$ cat src/rtl/led_sched_pkg.sv
// Shared types for the status-LED scheduler: FSM encoding, event class IDs, burst lengths.
// Pure declarations; no logic, no latency, no flow control.
package led_sched_pkg;

  typedef enum logic [1:0] {
    IDLE  = 2'd0,
    FLASH = 2'd1,
    GAP   = 2'd2
  } state_t;

  localparam logic [1:0] ID_OK    = 2'd0;
  localparam logic [1:0] ID_ERR   = 2'd1;
  localparam logic [1:0] ID_ALARM = 2'd2;
  localparam logic [1:0] ID_NONE  = 2'd3;

  localparam int NUM_CLASSES = 3;

  // Burst length for a class; counts come from the instantiating module's parameters.
  function automatic int unsigned toggles(input logic [1:0]  id,
                                          input int unsigned ok_t,
                                          input int unsigned err_t,
                                          input int unsigned alarm_t);
    case (id)
      ID_OK:    return ok_t;
      ID_ERR:   return err_t;
      ID_ALARM: return alarm_t;
      default:  return 0;
    endcase
  endfunction

endpackage

$ cat src/rtl/led_req_pending.sv
// Pending-request flops (set wins over grant-clear) plus a fixed-priority encoder (2>1>0).
// Request visible one edge after the pulse; no backpressure, requests are never lost.
module led_req_pending
  import led_sched_pkg::*;
(
  input  logic                   clk,
  input  logic                   rst_n,
  input  logic [NUM_CLASSES-1:0] req,
  input  logic                   grant,
  input  logic [1:0]             grant_id,
  output logic [NUM_CLASSES-1:0] pending,
  output logic                   any,
  output logic [1:0]             top_id
);

  logic [NUM_CLASSES-1:0] clr_mask;

  always_comb begin
    clr_mask = '0;
    if (grant) begin
      clr_mask = NUM_CLASSES'(3'b001 << grant_id);
    end
  end

  // A request arriving in its own grant cycle re-arms the bit so the event replays.
  always_ff @(posedge clk or negedge rst_n) begin
    if (!rst_n) begin
      pending <= '0;
    end else begin
      pending <= (pending & ~clr_mask) | req;
    end
  end

  always_comb begin
    any    = |pending;
    top_id = ID_NONE;
    if (pending[2]) begin
      top_id = ID_ALARM;
    end else if (pending[1]) begin
      top_id = ID_ERR;
    end else if (pending[0]) begin
      top_id = ID_OK;
    end
  end

endmodule

$ cat src/rtl/led_event_scheduler.sv
// Shares one status LED between OK/ERR/ALARM events: prioritised, preemptive, tick-paced blink bursts.
// Grant one edge after pending; no backpressure. LED_ALARM_LATCH_EN: alarm blinks until alarm_clr.
module led_event_scheduler
  import led_sched_pkg::*;
#(
  parameter int OK_TOGGLES    = 4,
  parameter int ERR_TOGGLES   = 8,
  parameter int ALARM_TOGGLES = 16,
  parameter int CNT_W         = 5
) (
  input  logic       clk,
  input  logic       rst_n,
  input  logic       tick,
  input  logic [2:0] req,
  input  logic       alarm_clr,
  output logic       led,
  output logic       busy,
  output logic [1:0] active_id,
  output logic       done
);

  state_t             state_q, state_d;
  logic [CNT_W-1:0]   cnt_q, cnt_d;
  logic               led_q, led_d;
  logic [1:0]         id_q, id_d;
  logic               done_q, done_d;

  logic               grant;
  logic [2:0]         pending;
  logic               any;
  logic [1:0]         top_id;
  logic               preempt;
  logic [CNT_W-1:0]   load_cnt;

  led_req_pending u_pending (
    .clk      (clk),
    .rst_n    (rst_n),
    .req      (req),
    .grant    (grant),
    .grant_id (top_id),
    .pending  (pending),
    .any      (any),
    .top_id   (top_id)
  );

  assign load_cnt = CNT_W'(toggles(top_id, OK_TOGGLES, ERR_TOGGLES, ALARM_TOGGLES));
  assign preempt  = any && (top_id > id_q);

`ifndef LED_ALARM_LATCH_EN
  logic unused_alarm_clr;
  assign unused_alarm_clr = alarm_clr;
`endif

  always_comb begin
    state_d = state_q;
    cnt_d   = cnt_q;
    led_d   = led_q;
    id_d    = id_q;
    done_d  = 1'b0;
    grant   = 1'b0;
    case (state_q)
      IDLE: begin
        if (any) begin
          grant   = 1'b1;
          state_d = FLASH;
          cnt_d   = load_cnt;
          led_d   = 1'b0;
          id_d    = top_id;
        end
      end
      FLASH: begin
        // The aborted burst is dropped outright: no done, no requeue, no gap.
        if (preempt) begin
          grant   = 1'b1;
          cnt_d   = load_cnt;
          led_d   = 1'b0;
          id_d    = top_id;
`ifdef LED_ALARM_LATCH_EN
        end else if (id_q == ID_ALARM) begin
          if (alarm_clr) begin
            led_d   = 1'b0;
            state_d = GAP;
          end else if (tick) begin
            led_d = ~led_q;
          end
`endif
        end else if (tick) begin
          if (cnt_q != '0) begin
            led_d = ~led_q;
            cnt_d = cnt_q - CNT_W'(1);
          end else begin
            led_d   = 1'b0;
            done_d  = 1'b1;
            state_d = GAP;
          end
        end
      end
      GAP: begin
        led_d = 1'b0;
        if (tick) begin
          state_d = IDLE;
          id_d    = ID_NONE;
        end
      end
      default: begin
        state_d = IDLE;
        led_d   = 1'b0;
        id_d    = ID_NONE;
      end
    endcase
  end

  always_ff @(posedge clk or negedge rst_n) begin
    if (!rst_n) begin
      state_q <= IDLE;
      cnt_q   <= '0;
      led_q   <= 1'b0;
      id_q    <= ID_NONE;
      done_q  <= 1'b0;
    end else begin
      state_q <= state_d;
      cnt_q   <= cnt_d;
      led_q   <= led_d;
      id_q    <= id_d;
      done_q  <= done_d;
    end
  end

  assign led       = led_q;
  assign busy      = (state_q != IDLE);
  assign active_id = id_q;
  assign done      = done_q;

endmodule

$ cat config.mk
export PLATFORM = asap7
export DESIGN_NAME = led_event_scheduler
export DESIGN_NICKNAME = d
export VERILOG_FILES = /design/src/rtl/led_sched_pkg.sv /design/src/rtl/led_req_pending.sv /design/src/rtl/led_event_scheduler.sv
export SDC_FILE = /design/constraint.sdc
export NUM_CORES = 1
export LEC_CHECK = 0
export BUFFER_PORTS_ARGS = -buffer_cell BUFx2_ASAP7_75t_R
export CORE_MARGIN = 1
export CORE_UTILIZATION = 53
export CORNER = BC
export CTS_BUF_LIST = BUFx2_ASAP7_75t_R BUFx4_ASAP7_75t_R BUFx8_ASAP7_75t_R
export CTS_CLUSTER_DIAMETER = 30
export CTS_CLUSTER_SIZE = 28
export DETAILED_ROUTE_END_ITERATION = 10
export PLACE_DENSITY = 0.76
export SLEW_MARGIN = 20
export SYNTH_ARGS = -nofsm -noshare
export SYNTH_HDL_FRONTEND = slang
export SYNTH_SLANG_ARGS = --single-unit
$ cat constraint.sdc
# times in ps, capacitances in fF
create_clock -name clk -period 170 [get_ports clk]
set_input_delay 25.5 -clock clk [delete_from_list [all_inputs] [get_ports clk]]
set_output_delay 25.5 -clock clk [all_outputs]
set_load 1 [all_outputs]
# After elaboration in Yosys (flattened, before gate mapping)
# Cells that the tools add are included.
# totals
elab_cells,68
in_bits,7
reg_bits,14
out_inout_bits,5
# op_classes
addsub,1
n_reduce_logical,11
bitwise,4
mux,32
n_eq_ne,12
magnitude_cmp,1
shifts,1
# op_table
cell,n
2-to-1 mux 2 bit,11
2-to-1 mux 5 bit,4
one-hot mux 5 bit (3 select lines),1
inequality test 2 bit (second input constant),6
one-hot mux 2 bit (3 select lines),2
2-to-1 mux 1 bit,10
one-hot mux 5 bit (2 select lines),1
inequality test 3 bit (second input constant),2
AND reduction 5 bit,1
nonzero test 5 bit,1
subtractor 5 x 1 -> 5 bit (second input constant),1
equality test 2 x 1 -> 1 bit (second input constant),2
equality test 2 bit (second input constant),2
logical NOT 2 bit,2
one-hot mux 1 bit (2 select lines),2
AND reduction 4 bit,1
nonzero test 2 bit,2
AND 3 bit,1
2-to-1 mux 3 bit,1
inverter 3 bit,1
bitwise OR 3 bit,1
AND reduction 3 bit,1
OR reduction 3 bit,1
left shift 1 x 2 -> 3 bit (first input constant),1
other kinds (4),4

# Longest topological paths before layout
# Gate-level depths: netlist (run 1).
# logic_depth
word_depth,11
depth_mapped,6
mapped_depth_nobuf,5

# Cells and area by module
# A second synthesis (run 1) with hierarchy kept.
# unflattened
hier_cells,101
hier_area_um2,13.078
# by_module_without_submodules
module,area_each_um2,instances,cells_each
led_event_scheduler,10.716,1,81
led_req_pending,2.362,1,20

# Worst setup path after synthesis (run 1)
# Ideal clock, no wire load.
# synth_timing
path_type,register -> register
start,reg u_pending.pending[1]
end,reg cnt_q[0]
path_stages_with_launch,6
setup_ps,14.8
path_slack_ps,-26.8
path_buffers,0
period_less_slack_ps,196.8
required_time_ps,155.2
arrival_ps,182.0
path_cell_list,DFFASRHQNx1 -> AND2x4 -> AOI211x1 -> OA21x2 -> AND4x2 -> AO21x1
# synth_via
elab_chain_cells,6
word_cells_on_any_way,11
# synth_rtl
item,line_no,rtl
"start, declared",led_req_pending.sv:11,"output logic [NUM_CLASSES-1:0] pending,"
"start signal, assigned",led_req_pending.sv:30,pending <= (pending & ~clr_mask) | req;
2-to-1 mux 2 bit,led_req_pending.sv:39,end else if (pending[1]) begin
2-to-1 mux 2 bit,led_req_pending.sv:37,if (pending[2]) begin
greater-than comparator 2 bit,led_event_scheduler.sv:47,assign preempt = any && (top_id > id_q);
logical AND 1 bit,led_event_scheduler.sv:47,
inequality test 3 bit (no source line) / 2-to-1 mux 5 bit (equally long branches),--,
AND reduction 4 bit (no source line) / one-hot mux 5 bit (2 select lines) (equally long branches),--,
"end signal, assigned",led_event_scheduler.sv:122,cnt_q <= cnt_d;
"end, declared",led_event_scheduler.sv:23,"logic [CNT_W-1:0] cnt_q, cnt_d;"
# Several ways; a longest one is shown, not always the timed one.
# A chain may end at the register's enable or synchronous reset.

# Worst setup path after layout (run 1)
# layout_timing
start,reg id_q[0] (netlist: active_id[0])
end,reg cnt_q[1]
# layout_via
elab_chain_cells,4
word_cells_on_any_way,7
# layout_rtl
item,line_no,rtl
"start, declared",led_event_scheduler.sv:25,"logic [1:0] id_q, id_d;"
"start signal, assigned",led_event_scheduler.sv:124,id_q <= id_d;
greater-than comparator 2 bit (*),led_event_scheduler.sv:47,
logical AND 1 bit (*),led_event_scheduler.sv:47,
inequality test 3 bit (no source line) / 2-to-1 mux 5 bit (equally long branches),--,
AND reduction 4 bit (no source line) / one-hot mux 5 bit (2 select lines) (equally long branches),--,
# Every way passes the cells marked *; elsewhere a longest branch is shown, timed or not.

==> flow_metrics.tcl, run 1 <==
set metrics [dict create \
    status "finished with violations" \
    violations "negative setup slack" \
    io_buffers 10 \
    clock-root-buffer "BUFx2" \
    synth_area_leader_cell "DFFASRHQNx1" \
    die_w_um 6.85 \
    via_count 978 \
    async_flop_share_pct 100 \
    pwr-share-comb_pct 62.2 \
    finalHoldViolations 0 \
    hp-class "input port to register" \
    synth_common_cells "DFFASRHQNx1 (14), INVx1 (11), NAND2x1 (9)" \
    grt_setup_unrepaired "yes" \
    grt_overflow 0 \
    synth_area_um2 12.5 \
    ys.flop_type "DFFASRHQNx1" \
    n_antenna_cell 0 \
    cts_tree "done" \
    setup_slack_ps -10.1 \
    grt_util_all_layers_pct 6.42 \
    cp.required_ps 188 \
    areaGrowthSynthToFinish_pct 40.8 \
    grt_pass1_wl_um 399 \
    synth.most_common_cell "DFFASRHQNx1" \
    p_sw_uw 311 \
    drc 0 \
    hpwlAfterDp_um 183 \
    io_pins 12 \
    drv_cap 0 \
    clock_tree.buffer_depth 2 \
    insertion_delay_ps 32 \
    die_h_um 6.85 \
    timing.final.crit_share_pct 106 \
    critPathLaunch "active_id[0]$_DFFE_PN1P_" \
    fillCellCount 120 \
    ir_drop_uv 16500 \
    dr.pass1.iters 2 \
    leakage_nw 10.5 \
    cp-end-kind "register" \
    r2r-start "active_id[0]$_DFFE_PN1P_" \
    h-tree-depth 1 \
    pre_cts_ws_ps -9.47 \
    arrival_ps 198 \
    relSlewSlack_pct 85.2 \
    num_rows 17 \
    synthesis.instances 87 \
    gp_congestion 0.505 \
    drive_gt1_share_pct 47.8 \
    fin_cells 172 \
    switching_share_pct 37.9 \
    setup_violations 10 \
    cp_max_fo 7 \
    p_per_area_nw_per_um2 46600 \
    dpl.cell_count 164 \
    period_needed_ps 180 \
    critPathLaunchType "register" \
    power.internal_uw 508 \
    route.detailed.wl_per_inst_um 1.36 \
    grt_max_degree 15 \
    ys_seq_area_share_pct 42.5 \
    clkPwrFrac_pct 11.1 \
    fin_util_pct 79.6 \
    power_frac_seq_pct 26.6 \
    ant_nets 0 \
    worstMarginPinSlew_ps 47.5 \
    slew_violations 0 \
    via_per_inst 5.69 \
    synth_top_area_share_pct 42.5 \
    min-delay-start "req[2]" \
    initial_utilization_pct 56.6 \
    nNetsFinal 146 \
    cts_buffers 3 \
    core-area_um2 22.1 \
    avgSynthCellArea_um2 0.143 \
    yosys-top-cells-area "DFFASRHQNx1 (43%), NAND2x1 (6.3%), OAI22x1 (4.7%)" \
    cts_sinks 14 \
    skew_ps 2.43 \
    ys_seq_elements 14 \
    clk_pin_slew_ps 20 \
    synth_cell_types 28 \
    drt-total-wl_um 234 \
    grt_pass1_vias 969 \
    max_freq_mhz 5550 \
    criticalPathCategory "register to register" \
    synth_warnings 1 \
    die_area_um2 46.9 \
    total_power_uw 818 \
    drt_iter0_drc 14 \
]
==> path summary, 6_finish.rpt <==
path | to | slack [ps] | cells after the start
worst max-delay path | cnt_q[1]$_DFFE_PN0P_ | -10 | 6
worst min-delay path | u_pending.pending[2]$_DFF_PN0_ | 3 | 2
worst max register to register | cnt_q[1]$_DFFE_PN0P_ | -10 | 6
worst min register to register | cnt_q[2]$_DFFE_PN0P_ | 51 | 2
max in group asynchronous | active_id[0]$_DFFE_PN1P_ | 136 | 2
min in group asynchronous | u_pending.pending[2]$_DFF_PN0_ | 8 | 2
==> cells in the final DEF (no fill, tap or decap), types with 2 or more instances in the layout <==
master / instances
AND2x2: 2
AND3x1: 2
AO21x1: 4
AOI21x1: 3
AOI22x1: 2
BUFx2: 14
BUFx3: 22
BUFx6f: 3
DFFASRHQNx1: 14
INVx1: 10
INVx4: 2
NAND2x1: 9
NOR2x1: 6
OA211x2: 3
OA21x2: 4
OA22x2: 2
OAI22x1: 4
OR2x2: 3
TIEHIx1: 14
==> per-stage QoR <==
stage          setup TNS [ps]  cell area, um^2  hold WS [ps]
2_1_floorplan            -166             13.1        -0.292
3_3_place_gp            -45.8             16.6          30.5
3_5_place_dp            -50.5             16.6          30.8
4_1_cts                 -35.8             17.3          3.80
5_1_grt                  -114             17.6          3.07
6_report                -63.5             17.6          2.77
==> timing repair <==
| item | 4_1_cts | 5_1_grt |
|---|---|---|
| setup buffers | 1 | 2 |
| gates resized for setup | 2 | 2 |
| hold endpoints to repair | 12 | 0 |
| hold buffers | 1 | 0 |
| endpoints found under the setup margin | 9 | 11 |
| pin swaps | 8 | 4 |
==> per-layer routing <==
metal,track usage (%),vias to the layer above,wire length (um)
M7,0,-,0
M6,0,0,0
M5,2.19,0,5
M4,1.63,7,17
M3,13.6,46,126
M2,13.7,542,85
M1,-,383,-
==> worst max-delay path, stage by stage (launching register included) <==
cell	delay (ps)
DFFASRHQNx1	54
INVx4	9
AOI211x1	15
BUFx6f	20
OR3x2	28
OA211x2	29
OAI22x1	11
==> flip-flops by register name (all words and copies together) (netlist names) <==
name,count
state_q,2
cnt_q,5
u_pending.pending,3
active_id,2
led,1
done,1
==> area by class of cell <==
class | instances | area [um^2] | area share (%)
clock buffer | 4 | 0.394 | 2.24
inverter | 13 | 0.671 | 3.82
sequential | 14 | 5.31 | 30.2
timing repair buffer | 37 | 3.28 | 18.7
tie | 14 | 0.612 | 3.49
tap | 34 | 0.991 | 5.64
multi-input combinational | 56 | 6.31 | 35.9
==> logic make-up after synthesis <==
logic type | count (synthesis) | synth area share (%)
and+or+nand+nor | 31 | 25.4
AOI/OAI and AO/OA | 25 | 24.2
buffers and inverters | 16 | 7.59
DFF | 14 | 42.5
other | 1 | 0.350
==> power groups by stage <==
stage          combinational [mW]  sequential, mW  clock [mW]
3_3_place_gp                0.476           0.221           0
4_1_cts                     0.491           0.218      0.0916
3_5_place_dp                0.484           0.221           0
5_1_grt                     0.529           0.220      0.0940
2_1_floorplan               0.325           0.228           0
6_report                    0.509           0.218      0.0912
(Power assumes the default switching activity.)
==> inputs of run 2 (changes only) <==
--- a/config.mk
+++ b/config.mk
@@ -7,13 +7,14 @@
 export LEC_CHECK = 0
 export BUFFER_PORTS_ARGS = -buffer_cell BUFx2_ASAP7_75t_R
 export CORE_MARGIN = 1
-export CORE_UTILIZATION = 53
+export CORE_UTILIZATION = 50
 export CORNER = BC
 export CTS_BUF_LIST = BUFx2_ASAP7_75t_R BUFx4_ASAP7_75t_R BUFx8_ASAP7_75t_R
 export CTS_CLUSTER_DIAMETER = 30
 export CTS_CLUSTER_SIZE = 28
 export DETAILED_ROUTE_END_ITERATION = 10
-export PLACE_DENSITY = 0.76
+export PLACE_DENSITY = 0.73
+export SKIP_LAST_GASP = 1
 export SLEW_MARGIN = 20
 export SYNTH_ARGS = -nofsm -noshare
 export SYNTH_HDL_FRONTEND = slang
==> constraint.sdc (replaced) <==
# times in ps, capacitances in fF
create_clock -name clk -period 170 [get_ports clk]
set_input_delay 34 -clock clk [delete_from_list [all_inputs] [get_ports clk]]
set_output_delay 34 -clock clk [all_outputs]
set_load 1 [all_outputs]
==> flow_metrics.tcl, run 2 (synthesis results as in run 1) <==
set metrics [dict create \
    status "finished with violations" \
    violations "negative setup slack" \
    io_pins 12 \
    ant_nets 0 \
    p_per_area_nw_per_um2 46100 \
    hpwlAfterDp_um 179 \
    cp-end-kind "register" \
    grt_pass1_wl_um 417 \
    n_antenna_cell 0 \
    top_regs "cnt_q x5, u_pending.pending x3" \
    cts_buffers 3 \
    timing.final.crit_share_pct 108 \
    grt_max_degree 15 \
    leakage_nw 10.9 \
    setup_violations 12 \
    cpLargestDelayFamily "compound AO/OA/AOI/OAI gates" \
    cts_tree "done" \
    areaGrowthSynthToFinish_pct 43.9 \
    worstReg2RegEnd "cnt_q[1]$_DFFE_PN0P_" \
    drt_iter0_drc 14 \
    largest-register "cnt_q" \
    place_area_um2 16.8 \
    core-area_um2 24.1 \
    crit_chain "BUFx3 > AND3x4 > AOI21x1 > OA21x2 > OA211x2 > OAI22x1" \
    layout_common_cells "BUFx3 (27), DFFASRHQNx1 (14), TIEHIx1 (14)" \
    ir_drop_uv 17400 \
    total_power_uw 828 \
    clock_tree.buffer_depth 2 \
    clock-root-buffer "BUFx2" \
    slew_violations 0 \
    max_stage_delay_ps 54 \
    drc 0 \
    gp_congestion 0.507 \
    drive_gt1_share_pct 49.6 \
    clk_pin_slew_ps 19 \
    nNetsFinal 149 \
    r2r_cells 6 \
    cp.required_ps 188 \
    period_needed_ps 184 \
    arrival_ps 203 \
    drv_cap 0 \
    cp_max_fo 6 \
    worstMarginPinSlew_ps 47.5 \
    grt_util_all_layers_pct 6.69 \
    initial_utilization_pct 51.7 \
    via_per_inst 5.44 \
    cts_sinks 14 \
    final_cell_area_um2 18.0 \
    route.detailed.wl_per_inst_um 1.31 \
    die_w_um 7.00 \
    h-tree-depth 1 \
    setup_slack_ps -14.3 \
    grt_pass1_vias 959 \
    max_freq_mhz 5430 \
    crit_path_top_delay_cell "DFFASRHQNx1" \
    rrSetupSlack_ps -14 \
    path_buf_inv 1 \
    final_common_cell "BUFx3" \
    hp-class "input port to async pin" \
    num_rows 18 \
    criticalPathCategory "register to register" \
    via_count 963 \
    drt-total-wl_um 231 \
    die_h_um 7.00 \
    relSlewSlack_pct 85.1 \
    io_buffers 10 \
    critPathLaunchType "register" \
    insertion_delay_ps 31 \
    finalHoldViolations 0 \
    die_area_um2 48.9 \
    dr.pass1.iters 2 \
    grt_overflow 0 \
    skew_ps 2.01 \
    grt_setup_unrepaired "yes" \
    fin_hold_ws_ps 5.08 \
    r2r-start "u_pending.pending[2]$_DFF_PN0_" \
    largest_reg_flops 5 \
    cts_hold_buf 0 \
]
==> run 2: cell count changes in the layout (fill, tap and decap cells not counted), sizes merged <==
cell / previous run / this run
BUF: 41 / 44
==> run 2: worst max path at each step <==
| stage | slack (ps) | start | cells after the start | to |
|---|---|---|---|---|
| after detailed placement | -13 | u_pending.pending[2]$_DFF_PN0_ | 5 | state_q[1]$_DFFE_PN0P_ |
| after floorplan | -24 | u_pending.pending[1]$_DFF_PN0_ | 5 | cnt_q[0]$_DFFE_PN0P_ |
| final | -14 | u_pending.pending[2]$_DFF_PN0_ | 6 | cnt_q[1]$_DFFE_PN0P_ |
| after CTS | -12 | u_pending.pending[2]$_DFF_PN0_ | 7 | cnt_q[4]$_DFFE_PN0P_ |
| after global routing | -18 | u_pending.pending[2]$_DFF_PN0_ | 6 | cnt_q[1]$_DFFE_PN0P_ |
| after global placement | -11 | active_id[0]$_DFFE_PN1P_ | 6 | state_q[1]$_DFFE_PN0P_ |
==> run 2: final cells by class <==
type | instances | area [um^2]
tie | 14 | 0.612
inverter | 13 | 0.671
tap | 36 | 1.05
timing repair buffer | 40 | 3.50
fill | 127 | 6.18
multi-input combinational | 56 | 6.43
sequential | 14 | 5.31
clock buffer | 4 | 0.394
==> run 2: metal layers <==
layer  vias up  track usage, %  routed length [um]
M6           0               0                   0
M4          12            1.85                  13
M1         389               -                   -
M7           -               0                   0
M5           0            2.58                   7
M2         529            14.4                  88
M3          33            13.8                 122
==> run 2: through the flow <==
stage | setup slack, ps | util (%) | setup TNS (ps) | std cells
2_1_floorplan | -24.0 | - | -166 | 100
3_3_place_gp | -11.0 | 69.6 | -77.5 | 168
3_5_place_dp | -13.3 | 69.6 | -102 | 168
4_1_cts | -11.6 | 73.8 | -92.1 | 177
5_1_grt | -18.0 | 74.4 | -168 | 177
6_report | -14.3 | 74.4 | -99.1 | 177
==> run 2: where the power goes <==
| part | switching [mW] | internal [mW] |
|---|---|---|
| combinational | 0.232 | 0.286 |
| clock | 0.0407 | 0.0501 |
| sequential | 0.0384 | 0.180 |
==> run 2: timing repair <==
action,in CTS,in global routing
pin swaps,10,9
setup endpoints to repair,13,14
resized for setup,3,3
setup buffers,5,0
==> inputs of run 3 (changes only) <==
--- a/config.mk
+++ b/config.mk
@@ -7,13 +7,13 @@
 export LEC_CHECK = 0
 export BUFFER_PORTS_ARGS = -buffer_cell BUFx2_ASAP7_75t_R
 export CORE_MARGIN = 1
-export CORE_UTILIZATION = 50
+export CORE_UTILIZATION = 53
 export CORNER = BC
 export CTS_BUF_LIST = BUFx2_ASAP7_75t_R BUFx4_ASAP7_75t_R BUFx8_ASAP7_75t_R
 export CTS_CLUSTER_DIAMETER = 30
 export CTS_CLUSTER_SIZE = 28
 export DETAILED_ROUTE_END_ITERATION = 10
-export PLACE_DENSITY = 0.73
+export PLACE_DENSITY = 0.76
 export SKIP_LAST_GASP = 1
 export SLEW_MARGIN = 20
 export SYNTH_ARGS = -nofsm -noshare
==> flow_metrics.tcl, run 3 (synthesis results as in run 1) <==
set metrics [dict create \
    slew_violations 0 \
    grt_pass1_wl_um 389 \
    cts_tree "done" \
    top_layer "M5" \
    cp.required_ps 188 \
    hpwlAfterDp_um 181 \
    layout_common_cells "BUFx3 (24), DFFASRHQNx1 (14), TIEHIx1 (14)" \
    m3WireLength_um 125 \
    top_regs "cnt_q x5, u_pending.pending x3" \
    ant_nets 0 \
    cts_hold_buf 0 \
    cp_max_fo 6 \
    timing.final.crit_share_pct 108 \
    status "finished with violations" \
    final_common_cell "BUFx3" \
    r2r-start "u_pending.pending[2]$_DFF_PN0_" \
    criticalPathCategory "register to register" \
    period_needed_ps 183 \
    cts_buffers 3 \
    clock-root-buffer "BUFx2" \
    grt_util_all_layers_pct 6.36 \
    core-area_um2 22.1 \
    cts_sinks 14 \
    finalHoldViolations 0 \
    io_pins 12 \
    fin_tns_setup_ps -105 \
    via_count 978 \
    drv_cap 0 \
    final_cell_area_um2 17.6 \
    fin_util_pct 79.6 \
    fin_cells 172 \
    clock_tree.buffer_depth 2 \
    largest-register "cnt_q" \
    grt_setup_unrepaired "yes" \
    skew_ps 2.60 \
    p_per_area_nw_per_um2 46400 \
    crit_chain "BUFx3 > AND3x4 > AOI21x1 > OA21x2 > NAND2x1 > BUFx3 > OAI22x1" \
    initial_utilization_pct 56.6 \
    dr.pass1.iters 2 \
    max_stage_delay_ps 54 \
    max_freq_mhz 5470 \
    grt_max_degree 15 \
    worstMarginPinSlew_ps 46.6 \
    arrival_ps 201 \
    wl_m2_um 92 \
    grt_pass1_vias 942 \
    die_h_um 6.85 \
    crit_path_top_delay_cell "DFFASRHQNx1" \
    place_area_um2 16.8 \
    drt_iter0_drc 32 \
    grt_overflow 0 \
    drc 0 \
    critPathLaunchType "register" \
    nNetsFinal 146 \
    areaGrowthSynthToFinish_pct 40.7 \
    h-tree-depth 1 \
    violations "negative setup slack" \
    insertion_delay_ps 32 \
    setup_slack_ps -12.9 \
    drive_gt1_share_pct 47.8 \
    leakage_nw 10.6 \
    die_w_um 6.85 \
    io_buffers 10 \
    drt-total-wl_um 243 \
    wl_m4_um 17 \
    clk_pin_slew_ps 20 \
    r2r_cells 7 \
    relSlewSlack_pct 85.4 \
    ir_drop_uv 16300 \
    n_antenna_cell 0 \
    die_area_um2 46.9 \
    setup_violations 11 \
    hp-class "input port to async pin" \
    dpl.cell_count 166 \
    num_rows 17 \
    worst_path_most_repeated_cell "BUFx3" \
    largest_reg_flops 5 \
    route.detailed.wl_per_inst_um 1.41 \
    cp-end-kind "register" \
    pre_cts_ws_ps -11.9 \
    via_per_inst 5.69 \
    rrSetupSlack_ps -13 \
    worstReg2RegEnd "cnt_q[1]$_DFFE_PN0P_" \
    gp_congestion 0.497 \
]
run 3: changes by cell type in the layout (fill, tap and decap cells not counted):
cell,delta
AND2x4,-1
BUFx4f,-1
AND2x2,+1
NAND2x2,-1
BUFx3,-3
NAND2x1,+1
BUFx6f,+1
run 3: power by group:
group	leakage, nW	total, mW	internal, mW	switching, mW
registers	1.68	0.219	0.180	0.0382
logic	8.63	0.505	0.274	0.231
clock network	0.283	0.0915	0.0501	0.0414
run 3: area by class of cell:
type	count	area, um^2
Timing Repair Buffer	37	3.27
Multi-Input combinational cell	56	6.31
Sequential cell	14	5.31
Clock buffer	4	0.394
Fill cell	102	4.51
Inverter	13	0.671
Tie cell	14	0.612
Tap cell	34	0.991
run 3: critical path: cells and delay by family, from the launching register on:
family / cells / cell delay [ps]
flops: 1 / 54
compound gates: 3 / 42
buf+inv: 2 / 37
simple gates: 2 / 34
run 3: timing repair:
action	CTS	global route
setup endpoints to repair	11	12
cloned	0	0
setup buffers	1	1
resized for setup	0	4
pin swaps	8	5
run 3: worst max-delay path by stage:
stage / startpoint / endpoint / cells past startpoint
2_1_floorplan: u_pending.pending[1]$_DFF_PN0_ / cnt_q[0]$_DFFE_PN0P_ / 5
3_3_place_gp: u_pending.pending[2]$_DFF_PN0_ / cnt_q[1]$_DFFE_PN0P_ / 6
6_report: u_pending.pending[2]$_DFF_PN0_ / cnt_q[1]$_DFFE_PN0P_ / 7
5_1_grt: u_pending.pending[2]$_DFF_PN0_ / cnt_q[2]$_DFFE_PN0P_ / 6
3_5_place_dp: u_pending.pending[2]$_DFF_PN0_ / cnt_q[1]$_DFFE_PN0P_ / 6
4_1_cts: u_pending.pending[2]$_DFF_PN0_ / cnt_q[1]$_DFFE_PN0P_ / 6
run 3: stage by stage:
step	hold slack [ps]	power [mW]
2_1_floorplan	8.21	0.553
3_3_place_gp	39.0	0.701
3_5_place_dp	39.2	0.707
4_1_cts	5.29	0.803
5_1_grt	4.67	0.838
6_report	4.59	0.815
run 3: metal layers:
layer  track usage [%]  up-vias
M4                1.97        9
M7                   0        -
M6                   0        0
M2                13.5      538
M3                13.2       48
M1                   -      383
M5                2.28        0
